===== src/rtl/multi_sync_filter.sv =====
// Per-channel level synchroniser: STAGES-deep flop chain followed by a FILT_LEN consecutive-cycle glitch filter.
// Define SYNC_EDGE_DET_EN to build registered o_rise/o_fall pulses; otherwise they are tied to 0.
module multi_sync_filter #(
    parameter int               WIDTH    = 1,
    parameter int               STAGES   = 2,
    parameter int               FILT_LEN = 4,
    parameter logic [WIDTH-1:0] RST_VAL  = '0
) (
    input  logic             i_clk,
    input  logic             i_reset_n,
    input  logic [WIDTH-1:0] i_async,
    output logic [WIDTH-1:0] o_sync,
    output logic [WIDTH-1:0] o_rise,
    output logic [WIDTH-1:0] o_fall
);

    localparam int CNT_W = (FILT_LEN < 1) ? 1 : $clog2(FILT_LEN + 1);
    localparam logic [CNT_W-1:0] CNT_LAST = CNT_W'(FILT_LEN - 1);

    generate
        if (STAGES < 2) begin : g_bad_stages
            $error("multi_sync_filter: STAGES must be >= 2");
        end
        if (FILT_LEN < 1) begin : g_bad_filt_len
            $error("multi_sync_filter: FILT_LEN must be >= 1");
        end
    endgenerate

    logic [WIDTH-1:0] sync_chain [STAGES];
    logic [WIDTH-1:0] s_level;
    logic [CNT_W-1:0] cnt [WIDTH];
    logic [WIDTH-1:0] accept;

    // Synchroniser chain: nothing but flops between the pin and s_level.
    always_ff @(posedge i_clk) begin
        if (!i_reset_n) begin
            for (int k = 0; k < STAGES; k++) begin
                sync_chain[k] <= RST_VAL;
            end
        end else begin
            sync_chain[0] <= i_async;
            for (int k = 1; k < STAGES; k++) begin
                sync_chain[k] <= sync_chain[k-1];
            end
        end
    end

    assign s_level = sync_chain[STAGES-1];

    // A channel commits its new level on the FILT_LEN-th consecutive disagreeing cycle.
    always_comb begin
        accept = '0;
        for (int i = 0; i < WIDTH; i++) begin
            accept[i] = (s_level[i] != o_sync[i]) && (cnt[i] == CNT_LAST);
        end
    end

    always_ff @(posedge i_clk) begin
        if (!i_reset_n) begin
            o_sync <= RST_VAL;
            for (int i = 0; i < WIDTH; i++) begin
                cnt[i] <= '0;
            end
        end else begin
            for (int i = 0; i < WIDTH; i++) begin
                if (s_level[i] == o_sync[i]) begin
                    cnt[i] <= '0;
                end else if (accept[i]) begin
                    o_sync[i] <= s_level[i];
                    cnt[i]    <= '0;
                end else begin
                    cnt[i] <= cnt[i] + CNT_W'(1);
                end
            end
        end
    end

`ifdef SYNC_EDGE_DET_EN
    // Pulses share the edge that updates o_sync, so they line up with the new level.
    always_ff @(posedge i_clk) begin
        if (!i_reset_n) begin
            o_rise <= '0;
            o_fall <= '0;
        end else begin
            o_rise <= accept & s_level;
            o_fall <= accept & ~s_level;
        end
    end
`else
    assign o_rise = '0;
    assign o_fall = '0;
`endif

endmodule


===== config.mk =====
export PLATFORM = asap7
export DESIGN_NAME = multi_sync_filter
export DESIGN_NICKNAME = d
export VERILOG_FILES = /design/src/rtl/multi_sync_filter.sv
export SDC_FILE = /design/constraint.sdc
export NUM_CORES = 1
export LEC_CHECK = 0
export ABC_AREA = 1
export BUFFER_PORTS_ARGS = -buffer_cell BUFx4_ASAP7_75t_R
export CAP_MARGIN = 20
export CORE_AREA = 1 1 5.1 5.3
export CORNER = TC
export CTS_BUF_LIST = BUFx8_ASAP7_75t_R
export DETAILED_ROUTE_END_ITERATION = 6
export DIE_AREA = 0 0 6.1 6.3
export SLEW_MARGIN = 0
export SYNTH_ARGS = -nofsm -noshare
export SYNTH_HDL_FRONTEND = slang
export SYNTH_SLANG_ARGS = --single-unit

===== constraint.sdc =====
# times in ps, capacitances in fF
create_clock -name i_clk -period 174 [get_ports i_clk]
set_clock_uncertainty 15 [all_clocks]
set_input_delay 0 -clock i_clk [delete_from_list [all_inputs] [get_ports i_clk]]
set_output_delay 0 -clock i_clk [all_outputs]
set_load 5 [all_outputs]

==> results.sh, run 1 <==
export IMPL_drt_pre_antenna_iters=2
export IMPL_gr_total_overflow=0
export IMPL_synth_largest_area_cell="DFFHQNx1"
export IMPL_num_rows=15
export IMPL_critPathSlowestCell="DFFHQNx1"
export IMPL_synth_compound_area_share_pct=3.32
export IMPL_core_um2=16.4
export IMPL_slowest_delay_ps=61
export IMPL_clk_latency_ps=41
export IMPL_area_growth_pct=56.0
export IMPL_grt_max_degree=4
export IMPL_htreeDepth=1
export IMPL_yosys_area_top_type_share_pct=49.8
export IMPL_synth_comb_area_leader="simple AND/OR/NAND/NOR gates"
export IMPL_fmax_mhz=6230
export IMPL_gp_congestion=0.457
export IMPL_drtIter0Drc=4
export IMPL_hold_viol=0
export IMPL_status="finished clean"
export IMPL_tightest_slew_ps=37.4
export IMPL_cp_cell_sequence="INVx1 -> BUFx4"
export IMPL_crit_family="flip-flops"
export IMPL_grt_use_total_pct=2.00
export IMPL_drv_slew=0
export IMPL_die_area_um2=38.4
export IMPL_setup_violations_final=0
export IMPL_num_vias=193
export IMPL_ys_seq_area_share_pct=49.8
export IMPL_drt_antenna_violating_nets=0
export IMPL_root_buffer="BUFx8"
export IMPL_dp_hpwl_um=31.2
export IMPL_cts_buffer_depth=2
export IMPL_start_kind="flop"
export IMPL_clkTransAtPathRegs_ps=9
export IMPL_arrival_ps=146
export IMPL_end_kind="output pin"
export IMPL_p_leak_nw=4.33
export IMPL_wl_per_cell_um=0.636
export IMPL_synth_seq_cells=6
export IMPL_antennaDiodeCount=0
export IMPL_syn_inst=26
export IMPL_slew_headroom_pct=88.3
export IMPL_min_period_ps=161
export IMPL_fin_tns_setup_ps=0
export IMPL_p_total_w=0.000124
export IMPL_finalNetCount=41
export IMPL_synthAdderAreaFrac_pct=0
export IMPL_die_width_um=6.10
export IMPL_drc=0
export IMPL_netlist_area_um2=3.51
export IMPL_synth_simple_gate_area_share_pct=31.1
export IMPL_worstPathMaxFanout=3
export IMPL_cts_buffers=3
export IMPL_path_class="flop to output pin"
export IMPL_hp_class="input port to flop"
export IMPL_synth_area_leaders="DFFHQNx1 (50%), NOR2x1 (10%), AND2x2 (7.5%)"
export IMPL_synth_xor_area_share_pct=4.98
export IMPL_power_density_nw_per_um2=22700
export IMPL_irDropWorstVdd_mv=4.69
export IMPL_drive_above_1_share_pct=44.4
export IMPL_syn_area_per_cell_um2=0.135
export IMPL_portBuffers=3
export IMPL_cts_tree="built"
export IMPL_avgViaCountPerCell=2.92
export IMPL_start_util_pct=21.4
export IMPL_grt_pass1_wl_um=77
export IMPL_ys_warn_count=1
export IMPL_synthDistinctLibCells=13
export IMPL_period_share_pct=92.3
export IMPL_critPathBufInv=2
export IMPL_die_h_um=6.30
export IMPL_grt_pass1_vias=217
export IMPL_cts_sinks=6
export IMPL_maxCapViolations=0
export IMPL_cts_resized=0
export IMPL_wirelength_um=42
export IMPL_ios=6
export IMPL_rsz0062_at_grt="no"
export IMPL_required_ps=159
metal layers:
layer / global-route usage (%) / routed length (um) / up-vias
M1: - / - / 90
M7: 0 / 0 / -
M5: 2.07 / 3 / 0
M2: 2.46 / 15 / 87
M4: 3.33 / 7 / 7
M3: 2.60 / 15 / 9
M6: 0 / 0 / 0
registers in the layout, indices dropped and copies added (netlist names):
name	flops
sync_chain	2
o_sync	1
cnt	3
repair_timing:
item | in CTS | in global routing
setup buffers | 0 | 0
hold buffers | 5 | 0
endpoints found under the hold margin | 6 | 0
setup endpoints to repair | 0 | 0
metrics by stage:
| stage | instance area [um^2] | worst slack (ps) | util, % | instances | hold WS, ps |
|---|---|---|---|---|---|
| 4_1_cts | 5.48 | 12.1 | 33.4 | 66 | 0.838 |
| 3_3_place_gp | 4.59 | 11.3 | 28.0 | 58 | 15.4 |
| 5_1_grt | 5.48 | 8.04 | 33.4 | 66 | 1.84 |
| 3_5_place_dp | 4.59 | 11.1 | 28.0 | 58 | 15.8 |
| 6_report | 5.48 | 13.4 | 33.4 | 66 | 0.787 |
| 2_1_floorplan | 3.56 | 16.6 | - | 27 | -13.2 |
worst reg2reg max path, stage by stage, from the launching register on:
cell and delay [ps]:
DFFHQNx1 57, NOR2x1 23, NAND2x1 15, AND2x2 25, NOR2x2 10
power by group:
group	leakage (nW)	switching, W	internal [W]
Sequential	1.33	0.000000567	0.0000421
Clock	0.716	0.0000161	0.0000580
Combinational	2.29	0.00000386	0.00000367
Total	4.33	0.0000206	0.000104
path summary, 6_finish.rpt:
kind                                from                           to  slack, ps  cells past startpoint
max                  o_sync$_SDFFE_PN0P_                       o_sync         13                      2
min                            i_reset_n         cnt[0][1]$_SDFF_PN0_        0.8                      4
max reg2reg         cnt[0][0]$_SDFF_PN0_          o_sync$_SDFFE_PN0P_         18                      4
min reg2reg  sync_chain[0][0]$_SDFF_PN0_  sync_chain[0][1]$_SDFF_PN0_         33                      1
placed cells by master, fill, tap and decap left out:
master and count:
DFFHQNx1 6, TIELOx1 2, XOR2x1 1, INVx1 3, OAI21x1 1, AND2x2 3, BUFx4 3, NAND3x1 1
BUFx8 3, NOR2x2 1, AND3x1 1, NAND2x1 1, NOR2x1 4, BUFx2 5, INVx2 1
Yosys cell counts (all sizes together):
cell    number
BUF          2
NAND2        1
AND3         1
NOR2         5
OAI21        1
INV          4
XOR2         1
DFFHQN       6
TIELO        1
NAND3        1
AND2         3
logic make-up after synthesis:
logic type / Yosys count
other: 1
xor gates and xnor gates: 1
buffers and inverters: 6
AOI/OAI and AO/OA: 1
DFF: 6
and+or+nand+nor: 11
layout make-up:
cell class / instances / area [um^2]
tie cells: 2 / 0.0875
fillers: 83 / 10.9
inverters: 4 / 0.190
repair buffers: 8 / 0.671
flip-flops and latches: 6 / 1.75
clock buffers: 3 / 0.525
well taps: 30 / 0.875
multi-input cells: 13 / 1.39
No activity file was read; power rests on OpenSTA's default activity.
==> run 2: changes to the inputs <==
--- a/config.mk
+++ b/config.mk
@@ -13,6 +13,7 @@
 export CTS_BUF_LIST = BUFx8_ASAP7_75t_R
 export DETAILED_ROUTE_END_ITERATION = 6
 export DIE_AREA = 0 0 6.1 6.3
+export PLACE_DENSITY_LB_ADDON = 0.08
 export SLEW_MARGIN = 0
 export SYNTH_ARGS = -nofsm -noshare
 export SYNTH_HDL_FRONTEND = slang
==> run 2 against run 1 <==
  * Sequential power hardly changed
  * Non-clock buffer count stayed put
  * Final cell count stayed put
  * Via count is 5.2% higher
  * Largest power group unchanged
  * Critical path depth stayed put
  * Clock power is 0.8% lower
  * Hold slack better by 0.33 ps
  * Wire length is 7.1% higher
==> results.sh, run 2 (same netlist as run 1, synthesis figures left out) <==
export IMPL_p_leak_nw=4.33
export IMPL_finalNetCount=41
export IMPL_gr_total_overflow=0
export IMPL_fin_tns_setup_ps=0
export IMPL_final_common_cell="DFFHQNx1"
export IMPL_hp_class="input port to flop"
export IMPL_core_um2=16.4
export IMPL_clkTransAtPathRegs_ps=9
export IMPL_layout_common_cells="DFFHQNx1 (6), BUFx2 (5), NOR2x1 (4)"
export IMPL_area_growth_pct=56.0
export IMPL_irDropWorstVdd_mv=3.65
export IMPL_gp_congestion=0.457
export IMPL_r2r_slack_ps=18
export IMPL_end_kind="output pin"
export IMPL_drv_slew=0
export IMPL_cts_resized=0
export IMPL_hold_path_endpoint="cnt[0][2]$_SDFF_PN0_"
export IMPL_pwr_share_seq_pct=34.4
export IMPL_hold_slack_ps=1.11
export IMPL_setup_violations_final=0
export IMPL_min_path_cells=4
export IMPL_die_width_um=6.10
export IMPL_required_ps=159
export IMPL_drc=0
export IMPL_num_rows=15
export IMPL_cts_tree="built"
export IMPL_min_from="i_reset_n"
export IMPL_drt_pre_antenna_iters=2
export IMPL_reg_largest_list="cnt: 3 flops, sync_chain: 2 flops, o_sync: 1 flops"
export IMPL_swShare_pct=16.2
export IMPL_grt_max_degree=4
export IMPL_tightest_slew_ps=36.5
export IMPL_power_frac_clock_pct=59.4
export IMPL_drtIter0Drc=3
export IMPL_grt_pass1_vias=246
export IMPL_hold_viol=0
export IMPL_internal_power_w=0.000104
export IMPL_fmax_mhz=6260
export IMPL_root_buffer="BUFx8"
export IMPL_num_vias=203
export IMPL_die_area_um2=38.4
export IMPL_path_class="flop to output pin"
export IMPL_grt_pass1_wl_um=88
export IMPL_r2r_cells=4
export IMPL_status="finished clean"
export IMPL_rsz0062_at_grt="no"
export IMPL_ios=6
export IMPL_arrival_ps=145
export IMPL_drt_antenna_violating_nets=0
export IMPL_largest_register_ff_count=3
export IMPL_fill_cells=92
export IMPL_portBuffers=3
export IMPL_worstPathMaxFanout=3
export IMPL_power_share_combinational_pct=6.1
export IMPL_reg2reg_to="o_sync$_SDFFE_PN0P_"
export IMPL_antennaDiodeCount=0
export IMPL_wl_per_cell_um=0.682
export IMPL_cts_sinks=6
export IMPL_hold_buffers=5
export IMPL_grt_use_total_pct=2.02
export IMPL_cts_buffers=3
export IMPL_clk_latency_ps=41
export IMPL_maxCapViolations=0
export IMPL_htreeDepth=1
export IMPL_start_util_pct=21.4
export IMPL_reg2reg_from="cnt[0][0]$_SDFF_PN0_"
export IMPL_cts_setup_buffers=0
export IMPL_largest_register="cnt"
export IMPL_start_kind="flop"
export IMPL_min_period_ps=160
export IMPL_drive_above_1_share_pct=44.4
export IMPL_wirelength_um=45
export IMPL_power_switching_w=0.0000201
export IMPL_dp_hpwl_um=34.2
export IMPL_slew_headroom_pct=88.6
export IMPL_die_h_um=6.30
export IMPL_avgViaCountPerCell=3.08
export IMPL_cts_buffer_depth=2
export IMPL_period_share_pct=91.8
export IMPL_power_density_nw_per_um2=22600
==> run 2: worst max-delay path by stage <==
stage                                    start             endpoint  depth (start not counted)
after global placement    cnt[0][0]$_SDFF_PN0_  o_sync$_SDFFE_PN0P_                          4
final                      o_sync$_SDFFE_PN0P_               o_sync                          2
after floorplan           cnt[0][0]$_SDFF_PN0_  o_sync$_SDFFE_PN0P_                          4
after detailed placement  cnt[0][0]$_SDFF_PN0_  o_sync$_SDFFE_PN0P_                          4
after global routing      cnt[0][0]$_SDFF_PN0_  o_sync$_SDFFE_PN0P_                          4
after CTS                  o_sync$_SDFFE_PN0P_               o_sync                          2
==> run 2: stage by stage <==
stage,worst slack (ps),instance area (um^2),total power (W),instances,util (%)
6_report,14.3,5.48,0.000124,66,33.4
5_1_grt,9.29,5.48,0.000127,66,33.4
4_1_cts,13.6,5.48,0.000124,66,33.4
3_5_place_dp,11.7,4.59,0.0000493,58,28.0
3_3_place_gp,11.6,4.59,0.0000492,58,28.0
2_1_floorplan,16.6,3.56,0.0000481,27,-
==> run 2: final cells by class <==
class | count | area (um^2) | share of cell area [%]
Clock buffer | 3 | 0.525 | 9.57
Inverter | 4 | 0.190 | 3.46
Multi-Input combinational cell | 13 | 1.39 | 25.3
Sequential cell | 6 | 1.75 | 31.9
Tap cell | 30 | 0.875 | 16.0
Tie cell | 2 | 0.0875 | 1.60
Timing Repair Buffer | 8 | 0.671 | 12.2
==> run 2: power by group through the flow <==
stage               Sequential (W)  Clock (W)  Combinational (W)
floorplan                0.0000435          0         0.00000461
global placement         0.0000435          0         0.00000571
detailed placement       0.0000436          0         0.00000573
CTS                      0.0000427  0.0000742         0.00000758
global route             0.0000427  0.0000766         0.00000801
finish                   0.0000427  0.0000736         0.00000761
==> run 2: routing by layer <==
layer,wire (um),global-route usage (%),part of all wire (%),up-vias
M5,2,1.85,4.4,0
M3,19,2.93,42,11
M1,-,-,-,91
M6,0,0,0,0
M7,0,0,0,-
M4,5,1.83,11,5
M2,17,3.68,38,96
==> run 2: worst max-delay path, stage by stage (launching register included) <==
cell      delay, ps
DFFHQNx1         60
INVx1            12
BUFx4            31
==> run 3: changes to the inputs <==
--- a/config.mk
+++ b/config.mk
@@ -5,7 +5,6 @@
 export SDC_FILE = /design/constraint.sdc
 export NUM_CORES = 1
 export LEC_CHECK = 0
-export ABC_AREA = 1
 export BUFFER_PORTS_ARGS = -buffer_cell BUFx4_ASAP7_75t_R
 export CAP_MARGIN = 20
 export CORE_AREA = 1 1 5.1 5.3
==> run 3 against run 2 <==
  * Setup slack got worse by 5.2 ps
  * Synthesized cell count decreased by 12%
  * Register-to-register slack got worse by 5 ps
  * Sequential power about the same
  * Highest routed layer unchanged
  * Clock power about the same
  * Design area decreased by 4.3%
  * Sequential cell count unchanged
  * Die area unchanged
  * Sequential share of layout area increased by 1.4 points
  * Wire length increased by 4.4%
==> results.sh, run 3 <==
export IMPL_drv_slew=0
export IMPL_hp_class="input port to flop"
export IMPL_ff_latch_area_um2=1.75
export IMPL_wirelength_um=47
export IMPL_gp_congestion=0.458
export IMPL_fmax_mhz=6060
export IMPL_die_h_um=6.30
export IMPL_cts_buffer_depth=2
export IMPL_final_common_cell="DFFHQNx1"
export IMPL_hold_viol=0
export IMPL_synth_area_leaders="DFFHQNx1 (53%), AND2x2 (5.3%), AND3x1 (5.3%)"
export IMPL_finalNetCount=38
export IMPL_dp_hpwl_um=34.9
export IMPL_start_kind="flop"
export IMPL_drt_antenna_violating_nets=0
export IMPL_internal_power_w=0.000104
export IMPL_multi_input_area_um2=1.21
export IMPL_cts_sinks=6
export IMPL_power_frac_clock_pct=59.8
export IMPL_fin_tns_setup_ps=0
export IMPL_pwr_share_seq_pct=34.5
export IMPL_dpl_cell_count=55
export IMPL_synth_simple_gate_area_share_pct=19.6
export IMPL_worstPathMaxFanout=3
export IMPL_netlist_area_um2=3.28
export IMPL_cts_tree="built"
export IMPL_p_total_w=0.000123
export IMPL_synthAdderAreaFrac_pct=0
export IMPL_maxCapViolations=0
export IMPL_cts_buffers=3
export IMPL_synth_comb_area_leader="simple AND/OR/NAND/NOR gates"
export IMPL_ios=6
export IMPL_yosys_area_top_type_share_pct=53.3
export IMPL_rsz0062_at_grt="no"
export IMPL_crit_family="flip-flops"
export IMPL_drc=0
export IMPL_largest_register_ff_count=3
export IMPL_synth_xor_area_share_pct=10.2
export IMPL_path_class="flop to output pin"
export IMPL_grt_pass1_vias=224
export IMPL_r2r_cells=2
export IMPL_drive_above_1_share_pct=51.5
export IMPL_yosys_most_used_dff="DFFHQNx1"
export IMPL_drt_pre_antenna_iters=2
export IMPL_setup_violations_final=0
export IMPL_irDropWorstVdd_mv=3.09
export IMPL_die_area_um2=38.4
export IMPL_cts_setup_buffers=0
export IMPL_syn_area_per_cell_um2=0.143
export IMPL_num_rows=15
export IMPL_period_share_pct=94.8
export IMPL_portBuffers=3
export IMPL_layout_common_cells="DFFHQNx1 (6), BUFx2 (5), INVx1 (3), BUFx8 (3), BUFx4 (3)"
export IMPL_ys_warn_count=1
export IMPL_min_period_ps=165
export IMPL_yosysMostFrequentCell="DFFHQNx1"
export IMPL_largest_register="cnt"
export IMPL_reg_largest_list="cnt: 3 flops, sync_chain: 2 flops, o_sync: 1 flops"
export IMPL_grt_max_degree=5
export IMPL_tightest_slew_ps=44.0
export IMPL_stdcell_count=63
export IMPL_slew_headroom_pct=86.3
export IMPL_status="finished clean"
export IMPL_cp_cell_sequence="INVx1 -> BUFx4"
export IMPL_wl_per_cell_um=0.746
export IMPL_swShare_pct=15.9
export IMPL_syn_inst=23
export IMPL_die_width_um=6.10
export IMPL_synth_seq_cells=6
export IMPL_p_leak_nw=4.39
export IMPL_fill_cells=84
export IMPL_ys_async_sr_fraction_pct=0
export IMPL_power_share_combinational_pct=5.6
export IMPL_arrival_ps=150
export IMPL_critPathBufInv=2
export IMPL_clkTransAtPathRegs_ps=9
export IMPL_min_path_cells=3
export IMPL_root_buffer="BUFx8"
export IMPL_synth_largest_area_cell="DFFHQNx1"
export IMPL_synth_compound_area_share_pct=7.11
export IMPL_htreeDepth=1
export IMPL_grt_use_total_pct=1.94
export IMPL_hold_slack_ps=6.04
export IMPL_gr_total_overflow=0
export IMPL_synth_commonest_cells="DFFHQNx1 (6), INVx1 (3), AND2x2 (2), AND3x1 (2), BUFx2 (2)"
export IMPL_required_ps=159
export IMPL_critPathSlowestCell="DFFHQNx1"
export IMPL_power_density_nw_per_um2=23500
export IMPL_clk_latency_ps=41
export IMPL_cp_depth=2
export IMPL_drtIter0Drc=4
export IMPL_grt_pass1_wl_um=82
export IMPL_ys_seq_area_share_pct=53.3
export IMPL_end_kind="output pin"
export IMPL_slowest_delay_ps=64
export IMPL_synthDistinctLibCells=13
export IMPL_antennaDiodeCount=0
export IMPL_core_um2=16.4
export IMPL_start_util_pct=20.0
export IMPL_fin_util_pct=32.0
export IMPL_num_vias=203
export IMPL_power_switching_w=0.0000196
export IMPL_area_growth_pct=60.0
export IMPL_avgViaCountPerCell=3.22
-- run 3: cell families (layout without fill, tap and decap cells) --
logic type      after synthesis  count (layout)
xor+xnor                      2               2
simple gates                  7               7
other cells                   1               2
buf+inv                       5              14
flops                         6               6
compound gates                2               2
-- run 3: layout make-up --
class	instances	share of cell area, %
inverters	3	2.50
repair buffers	8	12.8
well taps	30	16.7
flip-flops and latches	6	33.3
tie cells	2	1.67
clock buffers	3	10.0
multi-input cells	11	23.1
-- run 3: worst reg2reg max path, stage by stage, from the launching register on --
cell and delay [ps]:
DFFHQNx1 64, XOR2x1 33, AND4x2 37
-- run 3: timing repair --
| item | CTS | global route |
|---|---|---|
| hold buffers | 5 | 0 |
| gates resized for setup | 0 | 0 |
| endpoints found under the hold margin | 6 | 0 |
-- run 3: path summary, 6_finish.rpt --
check	slack, ps	from	end
max	9	o_sync$_SDFFE_PN0P_	o_sync
min	6	i_reset_n	o_sync$_SDFFE_PN0P_
max reg2reg	13	o_sync$_SDFFE_PN0P_	cnt[0][2]$_SDFF_PN0_
min reg2reg	47	sync_chain[0][0]$_SDFF_PN0_	sync_chain[0][1]$_SDFF_PN0_
-- run 3: power by group through the flow --
| stage | sequential, W | clock (W) | combinational (W) |
|---|---|---|---|
| 3_5_place_dp | 0.0000435 | 0 | 0.00000501 |
| 4_1_cts | 0.0000427 | 0.0000746 | 0.00000691 |
| 6_report | 0.0000427 | 0.0000739 | 0.00000693 |
| 5_1_grt | 0.0000427 | 0.0000763 | 0.00000722 |
| 2_1_floorplan | 0.0000435 | 0 | 0.00000400 |
| 3_3_place_gp | 0.0000435 | 0 | 0.00000497 |
-- run 3: layer usage --
metal  GRT usage, %  wire, um
M2             2.88        17
M7                0         0
M5             2.18         3
M3             2.85        20
M4             2.06         7
M6                0         0
-- run 3: per-stage QoR --
stage	cell area, um^2	setup WS (ps)
floorplan	3.32	11.4
global placement	4.36	6.88
detailed placement	4.36	5.48
CTS	5.25	7.37
global route	5.25	4.08
finish	5.25	9.05
